<file path="src/rtl/store_buffer_fwd.sv">
// store_buffer_fwd: in-order speculative store buffer with commit/discard, flush,
// program-order drain port and combinational store-to-load forwarding.
module store_buffer_fwd #(
    parameter int DEPTH  = 8,
    parameter int ADDR_W = 32,
    parameter int DATA_W = 32,
    localparam int IDX_W = $clog2(DEPTH),
    localparam int BE_W  = DATA_W / 8
) (
    input  logic              clk_i,
    input  logic              rstn_i,
    input  logic              alloc_valid_i,
    output logic              alloc_ready_o,
    input  logic [ADDR_W-1:0] alloc_addr_i,
    input  logic [DATA_W-1:0] alloc_data_i,
    input  logic [BE_W-1:0]   alloc_be_i,
    output logic [IDX_W-1:0]  alloc_idx_o,
    input  logic              commit_i,
    input  logic [IDX_W-1:0]  commit_idx_i,
    input  logic              discard_i,
    input  logic [IDX_W-1:0]  discard_idx_i,
    input  logic              flush_i,
    output logic              drain_valid_o,
    input  logic              drain_ready_i,
    output logic [ADDR_W-1:0] drain_addr_o,
    output logic [DATA_W-1:0] drain_data_o,
    output logic [BE_W-1:0]   drain_be_o,
    input  logic [ADDR_W-1:0] fwd_addr_i,
    input  logic [BE_W-1:0]   fwd_be_i,
    output logic              fwd_hit_o,
    output logic [DATA_W-1:0] fwd_data_o,
    output logic              fwd_partial_o,
    output logic [IDX_W:0]    count_o,
    output logic              empty_o
);
    localparam int OFF = $clog2(BE_W);

    typedef enum logic [1:0] {FREE, PENDING, COMMITTED, DISCARDED} state_t;

    state_t            r_st [DEPTH];
    logic [ADDR_W-1:0] r_addr [DEPTH];
    logic [DATA_W-1:0] r_data [DEPTH];
    logic [BE_W-1:0]   r_be [DEPTH];
    logic [IDX_W-1:0]  r_head, r_tail;
    logic [IDX_W:0]    r_count;

    state_t            w_st_nxt [DEPTH];
    logic              w_full, w_alloc, w_drain_valid, w_retire;
    logic [IDX_W-1:0]  w_k;
    logic              w_match, w_cover;
    logic [DATA_W-1:0] w_fdata;
    logic [BE_W-1:0]   w_fbe;
    logic              w_unused;

    // No bypass: a full buffer refuses allocation even while the head retires.
    assign w_full        = r_count == (IDX_W + 1)'(DEPTH);
    assign alloc_ready_o = rstn_i && !w_full && !flush_i;
    assign w_alloc       = alloc_valid_i && alloc_ready_o;
    assign alloc_idx_o   = rstn_i ? r_tail : '0;
    assign w_drain_valid = rstn_i && r_st[r_head] == COMMITTED;
    assign w_retire      = rstn_i && (r_st[r_head] == DISCARDED || (w_drain_valid && drain_ready_i));
    assign drain_valid_o = w_drain_valid;
    assign drain_addr_o  = w_drain_valid ? r_addr[r_head] : '0;
    assign drain_data_o  = w_drain_valid ? r_data[r_head] : '0;
    assign drain_be_o    = w_drain_valid ? r_be[r_head] : '0;
    assign count_o       = rstn_i ? r_count : '0;
    assign empty_o       = rstn_i && r_count == '0;
    assign w_unused      = ^fwd_addr_i;

    always_comb begin
        for (int i = 0; i < DEPTH; i++) begin
            w_st_nxt[i] = (w_alloc && r_tail == IDX_W'(i)) ? PENDING
                        : (w_retire && r_head == IDX_W'(i)) ? FREE
                        : ((r_st[i] == PENDING && flush_i) ||
                           (r_st[i] inside {PENDING, COMMITTED} && discard_i && discard_idx_i == IDX_W'(i))) ? DISCARDED
                        : (r_st[i] == PENDING && commit_i && commit_idx_i == IDX_W'(i)) ? COMMITTED
                        : r_st[i];
        end
    end

    always_ff @(posedge clk_i) begin
        if (!rstn_i) begin
            r_head  <= '0;
            r_tail  <= '0;
            r_count <= '0;
            for (int i = 0; i < DEPTH; i++) r_st[i] <= FREE;
        end else begin
            for (int i = 0; i < DEPTH; i++) r_st[i] <= w_st_nxt[i];
            if (w_alloc) begin
                r_addr[r_tail] <= alloc_addr_i;
                r_data[r_tail] <= alloc_data_i;
                r_be[r_tail]   <= alloc_be_i;
            end
            r_head  <= r_head + IDX_W'(w_retire);
            r_tail  <= r_tail + IDX_W'(w_alloc);
            r_count <= r_count + (IDX_W + 1)'(w_alloc) - (IDX_W + 1)'(w_retire);
        end
    end

    // Walk oldest to youngest so the last overlapping live entry wins.
    always_comb begin
        w_k     = r_head;
        w_match = 1'b0;
        w_fdata = '0;
        w_fbe   = '0;
        for (int i = 0; i < DEPTH; i++) begin
            w_k = r_head + IDX_W'(i);
            if (r_st[w_k] inside {PENDING, COMMITTED} &&
                r_addr[w_k][ADDR_W-1:OFF] == fwd_addr_i[ADDR_W-1:OFF] &&
                |(r_be[w_k] & fwd_be_i)) begin
                w_match = 1'b1;
                w_fdata = r_data[w_k];
                w_fbe   = r_be[w_k];
            end
        end
    end

    assign w_cover       = (w_fbe & fwd_be_i) == fwd_be_i;
    assign fwd_hit_o     = rstn_i && w_match && w_cover;
    assign fwd_partial_o = rstn_i && w_match && !w_cover;
    assign fwd_data_o    = (rstn_i && w_match) ? w_fdata : '0;
endmodule
</file>
<file path="config.mk">
export PLATFORM = ihp-sg13g2
export DESIGN_NAME = store_buffer_fwd
export DESIGN_NICKNAME = d
export VERILOG_FILES = /design/src/rtl/store_buffer_fwd.sv
export SDC_FILE = /design/constraint.sdc
export NUM_CORES = 2
export LEC_CHECK = 0
export ABC_AREA = 1
export BUFFER_PORTS_ARGS = -buffer_cell sg13g2_buf_2
export CAP_MARGIN = 40
export CORE_AREA = 20 20 462 465
export CTS_CLUSTER_DIAMETER = 100
export DETAILED_ROUTE_END_ITERATION = 16
export DIE_AREA = 0 0 482 485
export PLACE_DENSITY = 0.67
export SETUP_SLACK_MARGIN = 0.15
export SYNTH_ARGS = -nofsm -noshare
export SYNTH_HDL_FRONTEND = slang
export SYNTH_SLANG_ARGS = --single-unit
</file>
<file path="constraint.sdc">
create_clock -name clk_i -period 3.67 [get_ports clk_i]
set_input_delay 0.734 -clock clk_i [delete_from_list [all_inputs] [get_ports clk_i]]
set_output_delay 0.734 -clock clk_i [all_outputs]
set_load 0.01 [all_outputs]
</file>
<file path="ihp-sg13g2_excerpts/config.mk">
# From ihp-sg13g2/config.mk (excerpt)
# A value set with ?= is a default, which the design's own settings replace.
export DONT_USE_CELLS += \
sg13g2_lgcp_1 \
sg13g2_sighold \
sg13g2_slgcp_1 \
sg13g2_dfrbp_2
export IO_PLACER_V ?= Metal2
export IO_PLACER_H ?= Metal3
export MIN_ROUTING_LAYER    ?= Metal2
export MAX_ROUTING_LAYER    ?= Metal5
</file>
<file path="ihp-sg13g2_excerpts/tech.lef">
# From ihp-sg13g2/lef/sg13g2_tech.lef (excerpt)
LAYER Metal1
  TYPE ROUTING ;
  DIRECTION HORIZONTAL ;
  PITCH 0.42 ;
  WIDTH 0.16 ;
END Metal1
LAYER Metal2
  TYPE ROUTING ;
  DIRECTION VERTICAL ;
  PITCH 0.48 ;
  WIDTH 0.20 ;
END Metal2
LAYER Metal3
  TYPE ROUTING ;
  DIRECTION HORIZONTAL ;
  PITCH 0.42 ;
  WIDTH 0.20 ;
END Metal3
LAYER Metal4
  TYPE ROUTING ;
  DIRECTION VERTICAL ;
  PITCH 0.48 ;
  WIDTH 0.20 ;
END Metal4
LAYER Metal5
  TYPE ROUTING ;
  DIRECTION HORIZONTAL ;
  PITCH 0.42 ;
  WIDTH 0.20 ;
END Metal5
# From ihp-sg13g2/lef/sg13g2_stdcell.lef (excerpt)
SITE CoreSite
  CLASS CORE ;
  SIZE 0.48 BY 3.78 ;
END CoreSite
</file>
<file path="ihp-sg13g2_excerpts/setRC.tcl">
# From ihp-sg13g2/setRC.tcl (excerpt)
# Resistance in kohm and capacitance in pF, per um of wire. Final timing uses extracted values instead.
set_layer_rc -layer Metal2 -resistance 2.53519E-03 -capacitance 1.69121E-04
set_layer_rc -layer Metal3 -resistance 1.54329E-03 -capacitance 1.82832E-04
set_layer_rc -layer Metal4 -resistance 6.31424E-04 -capacitance 1.66454E-04
set_layer_rc -layer Metal5 -resistance 6.84051E-04 -capacitance 8.57431E-05
set_wire_rc -signal -resistance 2.07259E-03 -capacitance 1.73072E-04
set_wire_rc -clock -resistance 2.48603E-03 -capacitance 1.44812E-04
</file>
<file path="ihp-sg13g2_excerpts/cells.lib">
/* Excerpt of the cell library that the flow read, with its values unchanged. Cells: for some kinds
   of gate, the type with the most total area after synthesis. Some cells of the worst setup path
   after layout are included. Delay tables are given for some arcs of that path, cut to the rows and
   columns near its slews and loads. Further tables are examples, with their first few index points
   only. Other cells, attributes and tables are omitted. */
/* ihp-sg13g2/lib/sg13g2_stdcell_typ_1p20V_25C.lib */
library (sg13g2_stdcell_typ_1p20V_25C) {
  delay_model : table_lookup;
  capacitive_load_unit (1,pf);
  leakage_power_unit : "1pW";
  time_unit : "1ns";
  voltage_unit : "1V";
  nom_temperature : 25;
  nom_voltage : 1.2;
  operating_conditions (sg13g2_stdcell_typ_1p20V_25C) {
    process : 1;
    temperature : 25;
    voltage : 1.2;
  }
  lu_table_template (TIMING_DELAY_7x7ds1) {
    variable_1 : input_net_transition;
    variable_2 : total_output_net_capacitance;
  }
  power_lut_template (passive_POWER_7x1ds1) {
    variable_1 : input_transition_time;
  }
  cell (sg13g2_buf_16) {
    area : 45.36;
    pin (X) {
      direction : "output";
      function : "A";
      timing () {
        related_pin : "A";
        timing_sense : positive_unate;
        timing_type : combinational;
        cell_fall (TIMING_DELAY_7x7ds1) {
          index_1 ("0.0186, 0.0966, 0.174");
          index_2 ("0.001, 0.3744");
          values ( \
            "0.0631229, 0.12956", \
            "0.100157, 0.167888", \
            "0.124746, 0.194519" \
          );
        }
      }
    }
    pin (A) {
      direction : "input";
      capacitance : 0.0170499;
    }
  }
  cell (sg13g2_buf_2) {
    area : 9.072;
    pin (X) {
      direction : "output";
      function : "A";
      timing () {
        related_pin : "A";
        timing_sense : positive_unate;
        timing_type : combinational;
        cell_fall (TIMING_DELAY_7x7ds1) {
          index_1 ("0.0186, 0.0966, 0.174");
          index_2 ("0.001, 0.0468");
          values ( \
            "0.0610477, 0.122568", \
            "0.0973287, 0.160149", \
            "0.121182, 0.185907" \
          );
        }
      }
    }
    pin (A) {
      direction : "input";
      capacitance : 0.00261926;
    }
  }
  cell (sg13g2_dfrbpq_1) {
    area : 48.9888;
    cell_leakage_power : 510.516;
    pin (Q) {
      direction : "output";
      function : "IQ";
    }
    pin (CLK) {
      direction : "input";
      capacitance : 0.00276968;
      internal_power () {
        rise_power (passive_POWER_7x1ds1) {
          index_1 ("0.0186, 0.0966");
          values ( \
            "0.0110468, 0.0106605" \
          );
        }
      }
    }
    pin (D) {
      direction : "input";
      capacitance : 0.00141962;
    }
    pin (RESET_B) {
      direction : "input";
      capacitance : 0.00508666;
    }
    ff (IQ,IQN) {
      clear : "RESET_B'";
      clocked_on : "CLK";
      next_state : "D";
    }
  }
  cell (sg13g2_dfrbpq_2) {
    area : 50.8032;
    pin (Q) {
      direction : "output";
      function : "IQ";
      timing () {
        related_pin : "CLK";
        timing_sense : non_unate;
        timing_type : rising_edge;
        cell_fall (TIMING_DELAY_7x7ds1) {
          index_1 ("0.0186, 0.0966, 0.174");
          index_2 ("0.001, 0.0468");
          values ( \
            "0.166796, 0.229169", \
            "0.204373, 0.266674", \
            "0.229688, 0.291984" \
          );
        }
      }
    }
    pin (CLK) {
      direction : "input";
      capacitance : 0.00277906;
    }
    pin (D) {
      direction : "input";
      capacitance : 0.00142328;
    }
    pin (RESET_B) {
      direction : "input";
      capacitance : 0.00513072;
    }
    ff (IQ,IQN) {
      clear : "RESET_B'";
      clocked_on : "CLK";
      next_state : "D";
    }
  }
  cell (sg13g2_nand2_1) {
    area : 7.2576;
    cell_leakage_power : 81.2456;
    pin (Y) {
      direction : "output";
      function : "!(A*B)";
    }
    pin (A) {
      direction : "input";
      capacitance : 0.00288593;
    }
    pin (B) {
      direction : "input";
      capacitance : 0.00297812;
    }
  }
  cell (sg13g2_nand2_2) {
    area : 10.8864;
    pin (Y) {
      direction : "output";
      function : "!(A*B)";
      timing () {
        related_pin : "B";
        timing_sense : negative_unate;
        timing_type : combinational;
        cell_fall (TIMING_DELAY_7x7ds1) {
          index_1 ("0.0186, 0.0966");
          index_2 ("0.001, 0.0468");
          values ( \
            "0.0335398, 0.133185", \
            "0.0573555, 0.170153" \
          );
        }
      }
    }
    pin (A) {
      direction : "input";
      capacitance : 0.00559162;
    }
    pin (B) {
      direction : "input";
      capacitance : 0.00571313;
    }
  }
  cell (sg13g2_nand3_1) {
    area : 9.072;
    pin (Y) {
      direction : "output";
      function : "!(A*B*C)";
      timing () {
        related_pin : "B";
        timing_sense : negative_unate;
        timing_type : combinational;
        cell_rise (TIMING_DELAY_7x7ds1) {
          index_1 ("0.0186, 0.0966");
          index_2 ("0.001, 0.0234");
          values ( \
            "0.0295372, 0.0930953", \
            "0.057047, 0.136423" \
          );
        }
      }
    }
    pin (A) {
      direction : "input";
      capacitance : 0.00287977;
    }
    pin (B) {
      direction : "input";
      capacitance : 0.00300949;
    }
    pin (C) {
      direction : "input";
      capacitance : 0.00297917;
    }
  }
  cell (sg13g2_nor2b_2) {
    area : 12.7008;
    pin (Y) {
      direction : "output";
      function : "!(A+!B_N)";
      timing () {
        related_pin : "B_N";
        timing_sense : positive_unate;
        timing_type : combinational;
        cell_fall (TIMING_DELAY_7x7ds1) {
          index_1 ("0.0186, 0.0966");
          index_2 ("0.001, 0.0468, 0.078");
          values ( \
            "0.0700496, 0.129777, 0.165906", \
            "0.10684, 0.167617, 0.203814" \
          );
        }
      }
    }
    pin (A) {
      direction : "input";
      capacitance : 0.00567165;
    }
    pin (B_N) {
      direction : "input";
      capacitance : 0.00268047;
    }
  }
  cell (sg13g2_o21ai_1) {
    area : 9.072;
    cell_leakage_power : 126.64;
    pin (Y) {
      direction : "output";
      function : "!((A1+A2)*B1)";
      timing () {
        related_pin : "A1";
        timing_sense : negative_unate;
        timing_type : combinational;
        cell_rise (TIMING_DELAY_7x7ds1) {
          index_1 ("0.0186, 0.0966");
          index_2 ("0.001, 0.0234");
          values ( \
            "0.0668415, 0.223627", \
            "0.0953483, 0.256032" \
          );
        }
      }
    }
    pin (A1) {
      direction : "input";
      capacitance : 0.00337155;
    }
    pin (A2) {
      direction : "input";
      capacitance : 0.0033406;
    }
    pin (B1) {
      direction : "input";
      capacitance : 0.00320963;
    }
  }
}
</file>
; ---- The excerpt's cells in the synthesized netlist
[synth_cells_by_type]
columns = cell, count, total_area_um2
row1 = dfrbpq_1, 570, 27923.6
row2 = nand2_1, 2598, 18855.2
row3 = o21ai_1, 1294, 11739.2
row4 = nand3_1, 584, 5298.0
row5 = buf_16, 54, 2449.4
row6 = nand2_2, 184, 2003.1
row7 = buf_2, 77, 698.5
row8 = nor2b_2, 5, 63.5
row9 = other types (31), 3002, 27781.7
row10 = all cells, 8368, 96812.4

; ---- Worst setup path after layout, arc by arc
; With extracted wires. A load is pins plus wire; the timer also models wire resistance, so a delay can differ from the table's value at that load.
[layout_path_start]
path_type = register -> output
launch_clk_at_ns = 0.3474
[layout_path_arcs]
columns = cell, arc, edge_in_out, input_wire_delay_ns, in_slew_ns, fanout, load_pF, arc_delay_ns
row1 = dfrbpq_2, CLK to Q, rise to fall, 0.0000, 0.0250, 2, 0.0241, 0.2010
row2 = buf_8, A to X, fall to fall, 0.0004, 0.0495, 2, 0.0314, 0.0883
row3 = buf_16, A to X, fall to fall, 0.0007, 0.0275, 7, 0.0954, 0.0802
row4 = buf_16, A to X, fall to fall, 0.0114, 0.0394, 2, 0.0242, 0.0771
row5 = buf_16, A to X, fall to fall, 0.0003, 0.0212, 2, 0.0322, 0.0698
row6 = buf_16, A to X, fall to fall, 0.0007, 0.0219, 7, 0.0434, 0.0720
row7 = buf_8, A to X, fall to fall, 0.0013, 0.0238, 2, 0.0078, 0.0679
row8 = o21ai_1, A1 to Y, fall to rise, 0.0000, 0.0188, 2, 0.0149, 0.1640
row9 = nand2_1, A to Y, rise to fall, 0.0002, 0.1775, 2, 0.0083, 0.1107
row10 = nand3_1, B to Y, fall to rise, 0.0001, 0.0829, 1, 0.0070, 0.0727
row11 = nand2_2, B to Y, rise to fall, 0.0001, 0.0552, 2, 0.0161, 0.0792
row12 = buf_1, A to X, fall to fall, 0.0006, 0.0651, 1, 0.0042, 0.0802
row13 = (+12 left out), --, --, --, --, --, --, --
row14 = buf_2, A to X, fall to fall, 0.0002, 0.0293, 1, 0.0062, 0.0730
row15 = buf_1, A to X, fall to fall, 0.0001, 0.0231, 1, 0.0030, 0.0596
row16 = buf_1, A to X, fall to fall, 0.0000, 0.0199, 1, 0.0060, 0.0656
row17 = buf_2, A to X, fall to fall, 0.0001, 0.0280, 1, 0.0082, 0.0751
row18 = buf_1, A to X, fall to fall, 0.0001, 0.0257, 1, 0.0049, 0.0652
row19 = buf_1, A to X, fall to fall, 0.0000, 0.0249, 1, 0.0049, 0.0649
row20 = buf_1, A to X, fall to fall, 0.0001, 0.0249, 1, 0.0046, 0.0641
row21 = buf_1, A to X, fall to fall, 0.0001, 0.0241, 1, 0.0052, 0.0653
row22 = buf_1, A to X, fall to fall, 0.0001, 0.0257, 1, 0.0047, 0.0649
row23 = buf_2, A to X, fall to fall, 0.0001, 0.0246, 1, 0.0098, 0.0757
row24 = nor2b_2, B_N to Y, fall to fall, 0.0002, 0.0277, 1, 0.0065, 0.0815
row25 = buf_2, A to X, fall to fall, 0.0001, 0.0383, 1, 0.0137, 0.0873
[layout_path_end]
arrival_time_ns = 3.1971
required_time_ns = 2.9360
path_slack_ns = -0.2611

==> impl_metrics.toml <==
[die]
tap_cells = 0
io_pins = 229
initial_core_util_pct = 49.6
design.core.area_um2 = 195000
die_x_um = 482
die_y_um = 485
row_count = 117
die_area_um2 = 234000

[pwr]
ir_worst_vdd_mv = 12.9
total_power_mw = 18.7
power.density_nw_per_um2 = 164
p_leak_nw = 5690

[sta]
relSlewSlack_pct = 67.6
rsz0062_at_grt = "true"
max_freq_ghz = 0.254
fin_crit_sh_pct = 107
hold_violations = 0
finalSetupViolations = 35
worstMarginPinSlew_ps = 812
finClkSkew_ps = 10.9
setup_ws_ps = -261
slew_violations = 0
drv_fanout = 3
finalCriticalPeriod_ps = 3930

[synth]
synth_cell_types = 39
netlist_area_um2 = 96800
synth_area_per_cell_um2 = 11.6
syn_inst = 8368
synth-main-ff-cell = "dfrbpq_1"
ys_ff_latch = 570
ys_warn_count = 1
yosysSeqAreaShare_pct = 28.8

[run_status]
violations = "fanout limit, setup timing"
status = "finished with violations"

[layout]
drive_above_1_share_pct = 12.8
area.growth.synth_to_final_pct = 17.4
final_nets = 10100
fin_util_pct = 58.2

[clock_network]
clk_pin_slew_ps = 30
cts_tree = "built"
cts.sinks = 570
cts_htree_levels = 4
insertion_delay_ps = 360
clockRootBuffer = "buf_16"
cts_buffers = 91
clock_path_buffers = 3
postCtsHoldBufs = 0

[worst_hold_path]
hold_path.class = "flop to flop"
holdCritStartpoint = "r_data[2][2]"

[grt]
grt_max_degree = 17
grtUsagemetal4_pct = 2.16
overflow = 0
grt_pass1_wl_um = 411000
grt_pass1_vias = 55400
use_metal3_pct = 23.2
grt.busiest_layer = "Metal2"
grt_use_metal2_pct = 36.8
grtUsageTotal_pct = 15.2
antenna_found_initial = 2

[drt]
drt_pass1_iterations = 5
drt-initial-drc-count = 5119
routedWlPerCell_um = 28.3
routed_via_density = 6.10
ant_nets = 0
vias = 61300
post-route-drc-count = 0
routed_wirelength_um = 284000

[setup_path]
crit_path_end = "drain_addr_o[22]"
crit_start = "r_head[0]"
worst_setup_path_start_kind = "flop"
reg2reg_slack_ps = 1230
cpMostUsedCell = "buf_1"
cp_slowest_cell = "dfrbpq_2"
r2r_start = "r_count[1]"
worstPathArrival_ps = 3200
rr_endpoint = "r_data[7][8]"
worstPathRequired_ps = 2940
worst-setup-path-type = "flop to output port"
path_max_fanout = 7
end_kind = "output port"
cpPeakStageDelay_ps = 200
r2r_cells = 13

[placement]
place.gp.congestion = 0.732
hpwl_um = 237000
io_buffers = 226

[job]
cap_viol_max_count = 0
[worst max-delay path: cells and delay by family (launching register included)]
family | cells | cell delay [ps]
buffers and inverters | 30 | 2140
AND/OR/NAND/NOR | 4 | 340
flip-flops | 1 | 200
AO/OA/AOI/OAI | 1 | 160
[worst min path at each step]
| stage | to | slack (ps) | depth (start not counted) |
|---|---|---|---|
| after floorplan | r_addr[2][25] | 270 | 2 |
| after global placement | r_addr[1][1] | 280 | 2 |
| after detailed placement | r_data[4][20] | 280 | 2 |
| after CTS | r_data[2][16] | 290 | 2 |
| after global routing | r_data[2][16] | 300 | 2 |
| final | r_data[2][2] | 290 | 2 |
[cell usage after synthesis (16+ instances only)]
cell,number,area share (%)
nand2_1,2598,19
o21ai_1,1294,12
nor2_1,767,5.7
nand3_1,584,5.5
dfrbpq_1,570,29
inv_1,457,2.6
a21oi_1,434,4.1
buf_1,323,2.4
nand2b_1,240,2.2
nand2_2,184,2.1
xnor2_1,137,2.1
buf_8,122,3.0
a21oi_2,79,1.2
nor2b_1,78,0.73
buf_2,77,0.72
buf_4,56,0.84
buf_16,54,2.5
and2_1,47,0.44
nor3_1,41,0.38
a21o_1,39,0.51
mux2_1,38,0.71
nand4_1,31,0.35
nand3b_1,21,0.28
nor2_2,16,0.18
nor4_1,16,0.18
[cell families (layout without fill, tap and decap cells)]
kind of cell,count (synthesis),in the layout,share of synthesized area [%]
flip-flops,570,570,28.8
XOR/XNOR,144,144,2.16
other,1,578,0.00750
AO/OA/AOI/OAI,1858,1858,18.0
multiplexers,38,38,0.712
buffers and inverters,1101,2194,12.2
AND/OR/NAND/NOR,4656,4656,38.1
[per-stage QoR]
stage	TNS (ps)	std cells	hold WS (ps)	worst slack [ps]	area, µm²
after floorplan	0	8937	268	733	101000
after global placement	-3.45	9757	278	-2.47	105000
final	-5320	10000	286	-261	114000
after CTS	-5940	10000	288	-200	113000
after global routing	-16690	10000	296	-571	114000
after detailed placement	-1610	9761	281	-81.6	105000
[where the power goes]
part / switching [mW] / internal [mW]
registers: 0.298 / 9.08
logic: 2.09 / 1.18
clock network: 2.04 / 3.96
total: 4.42 / 14.2
[placed cells by master, fill, tap and decap left out, types with 4 or more instances in the layout]
cell / synthesis / routed
inv_4: 4 / 4
a21oi_2: 79 / 103
nor2_1: 767 / 738
nor4_1: 16 / 16
nor4_2: 5 / 5
nor3_2: 4 / 8
and3_1: 14 / 14
dfrbpq_1: 570 / 568
mux2_1: 38 / 36
nand3_1: 584 / 584
and2_1: 47 / 46
nand2b_2: 2 / 5
nor2_2: 16 / 45
nor2b_2: 5 / 9
a21oi_1: 434 / 410
a21o_1: 39 / 39
nand3b_1: 21 / 21
a22oi_1: 10 / 10
nor2b_1: 78 / 74
nand4_1: 31 / 31
inv_2: 5 / 6
inv_8: 3 / 4
nor3_1: 41 / 37
o21ai_1: 1294 / 1294
inv_1: 457 / 457
nand2_1: 2598 / 2464
nand2_2: 184 / 318
antennanp: 0 / 8
buf_4: 56 / 66
buf_2: 77 / 429
buf_8: 122 / 143
buf_16: 54 / 128
xor2_1: 7 / 7
tiehi: 1 / 570
xnor2_1: 137 / 137
nand2b_1: 240 / 237
buf_1: 323 / 956
[metal layers]
layer   share of wire [%]  routed length [µm]
Metal3                 41              117000
Metal5               0.60                1710
Metal4                 11               31200
Metal2                 47              134000
[state kept, by name, summed over array words and instances, names as in the netlist]
name and count:
r_addr 256, r_data 256, r_be 32, r_st 16, r_count 4, r_head 3, r_tail 3
[cell type report]
| cell class | count | area (µm²) |
|---|---|---|
| inverters | 469 | 2660 |
| clock buffers | 101 | 4540 |
| tie cells | 570 | 4140 |
| repair buffers | 1621 | 16400 |
| diodes | 8 | 43.5 |
| multi-input cells | 6696 | 57900 |
| fillers | 11400 | 81700 |
| clock inverters | 3 | 21.8 |
| flip-flops and latches | 570 | 27900 |
[repair_timing]
item	in CTS	in global routing
setup endpoints to repair	102	58
setup buffers	135	30
pin swaps	144	58
resized for setup	363	104
(Power assumes the default switching activity.)
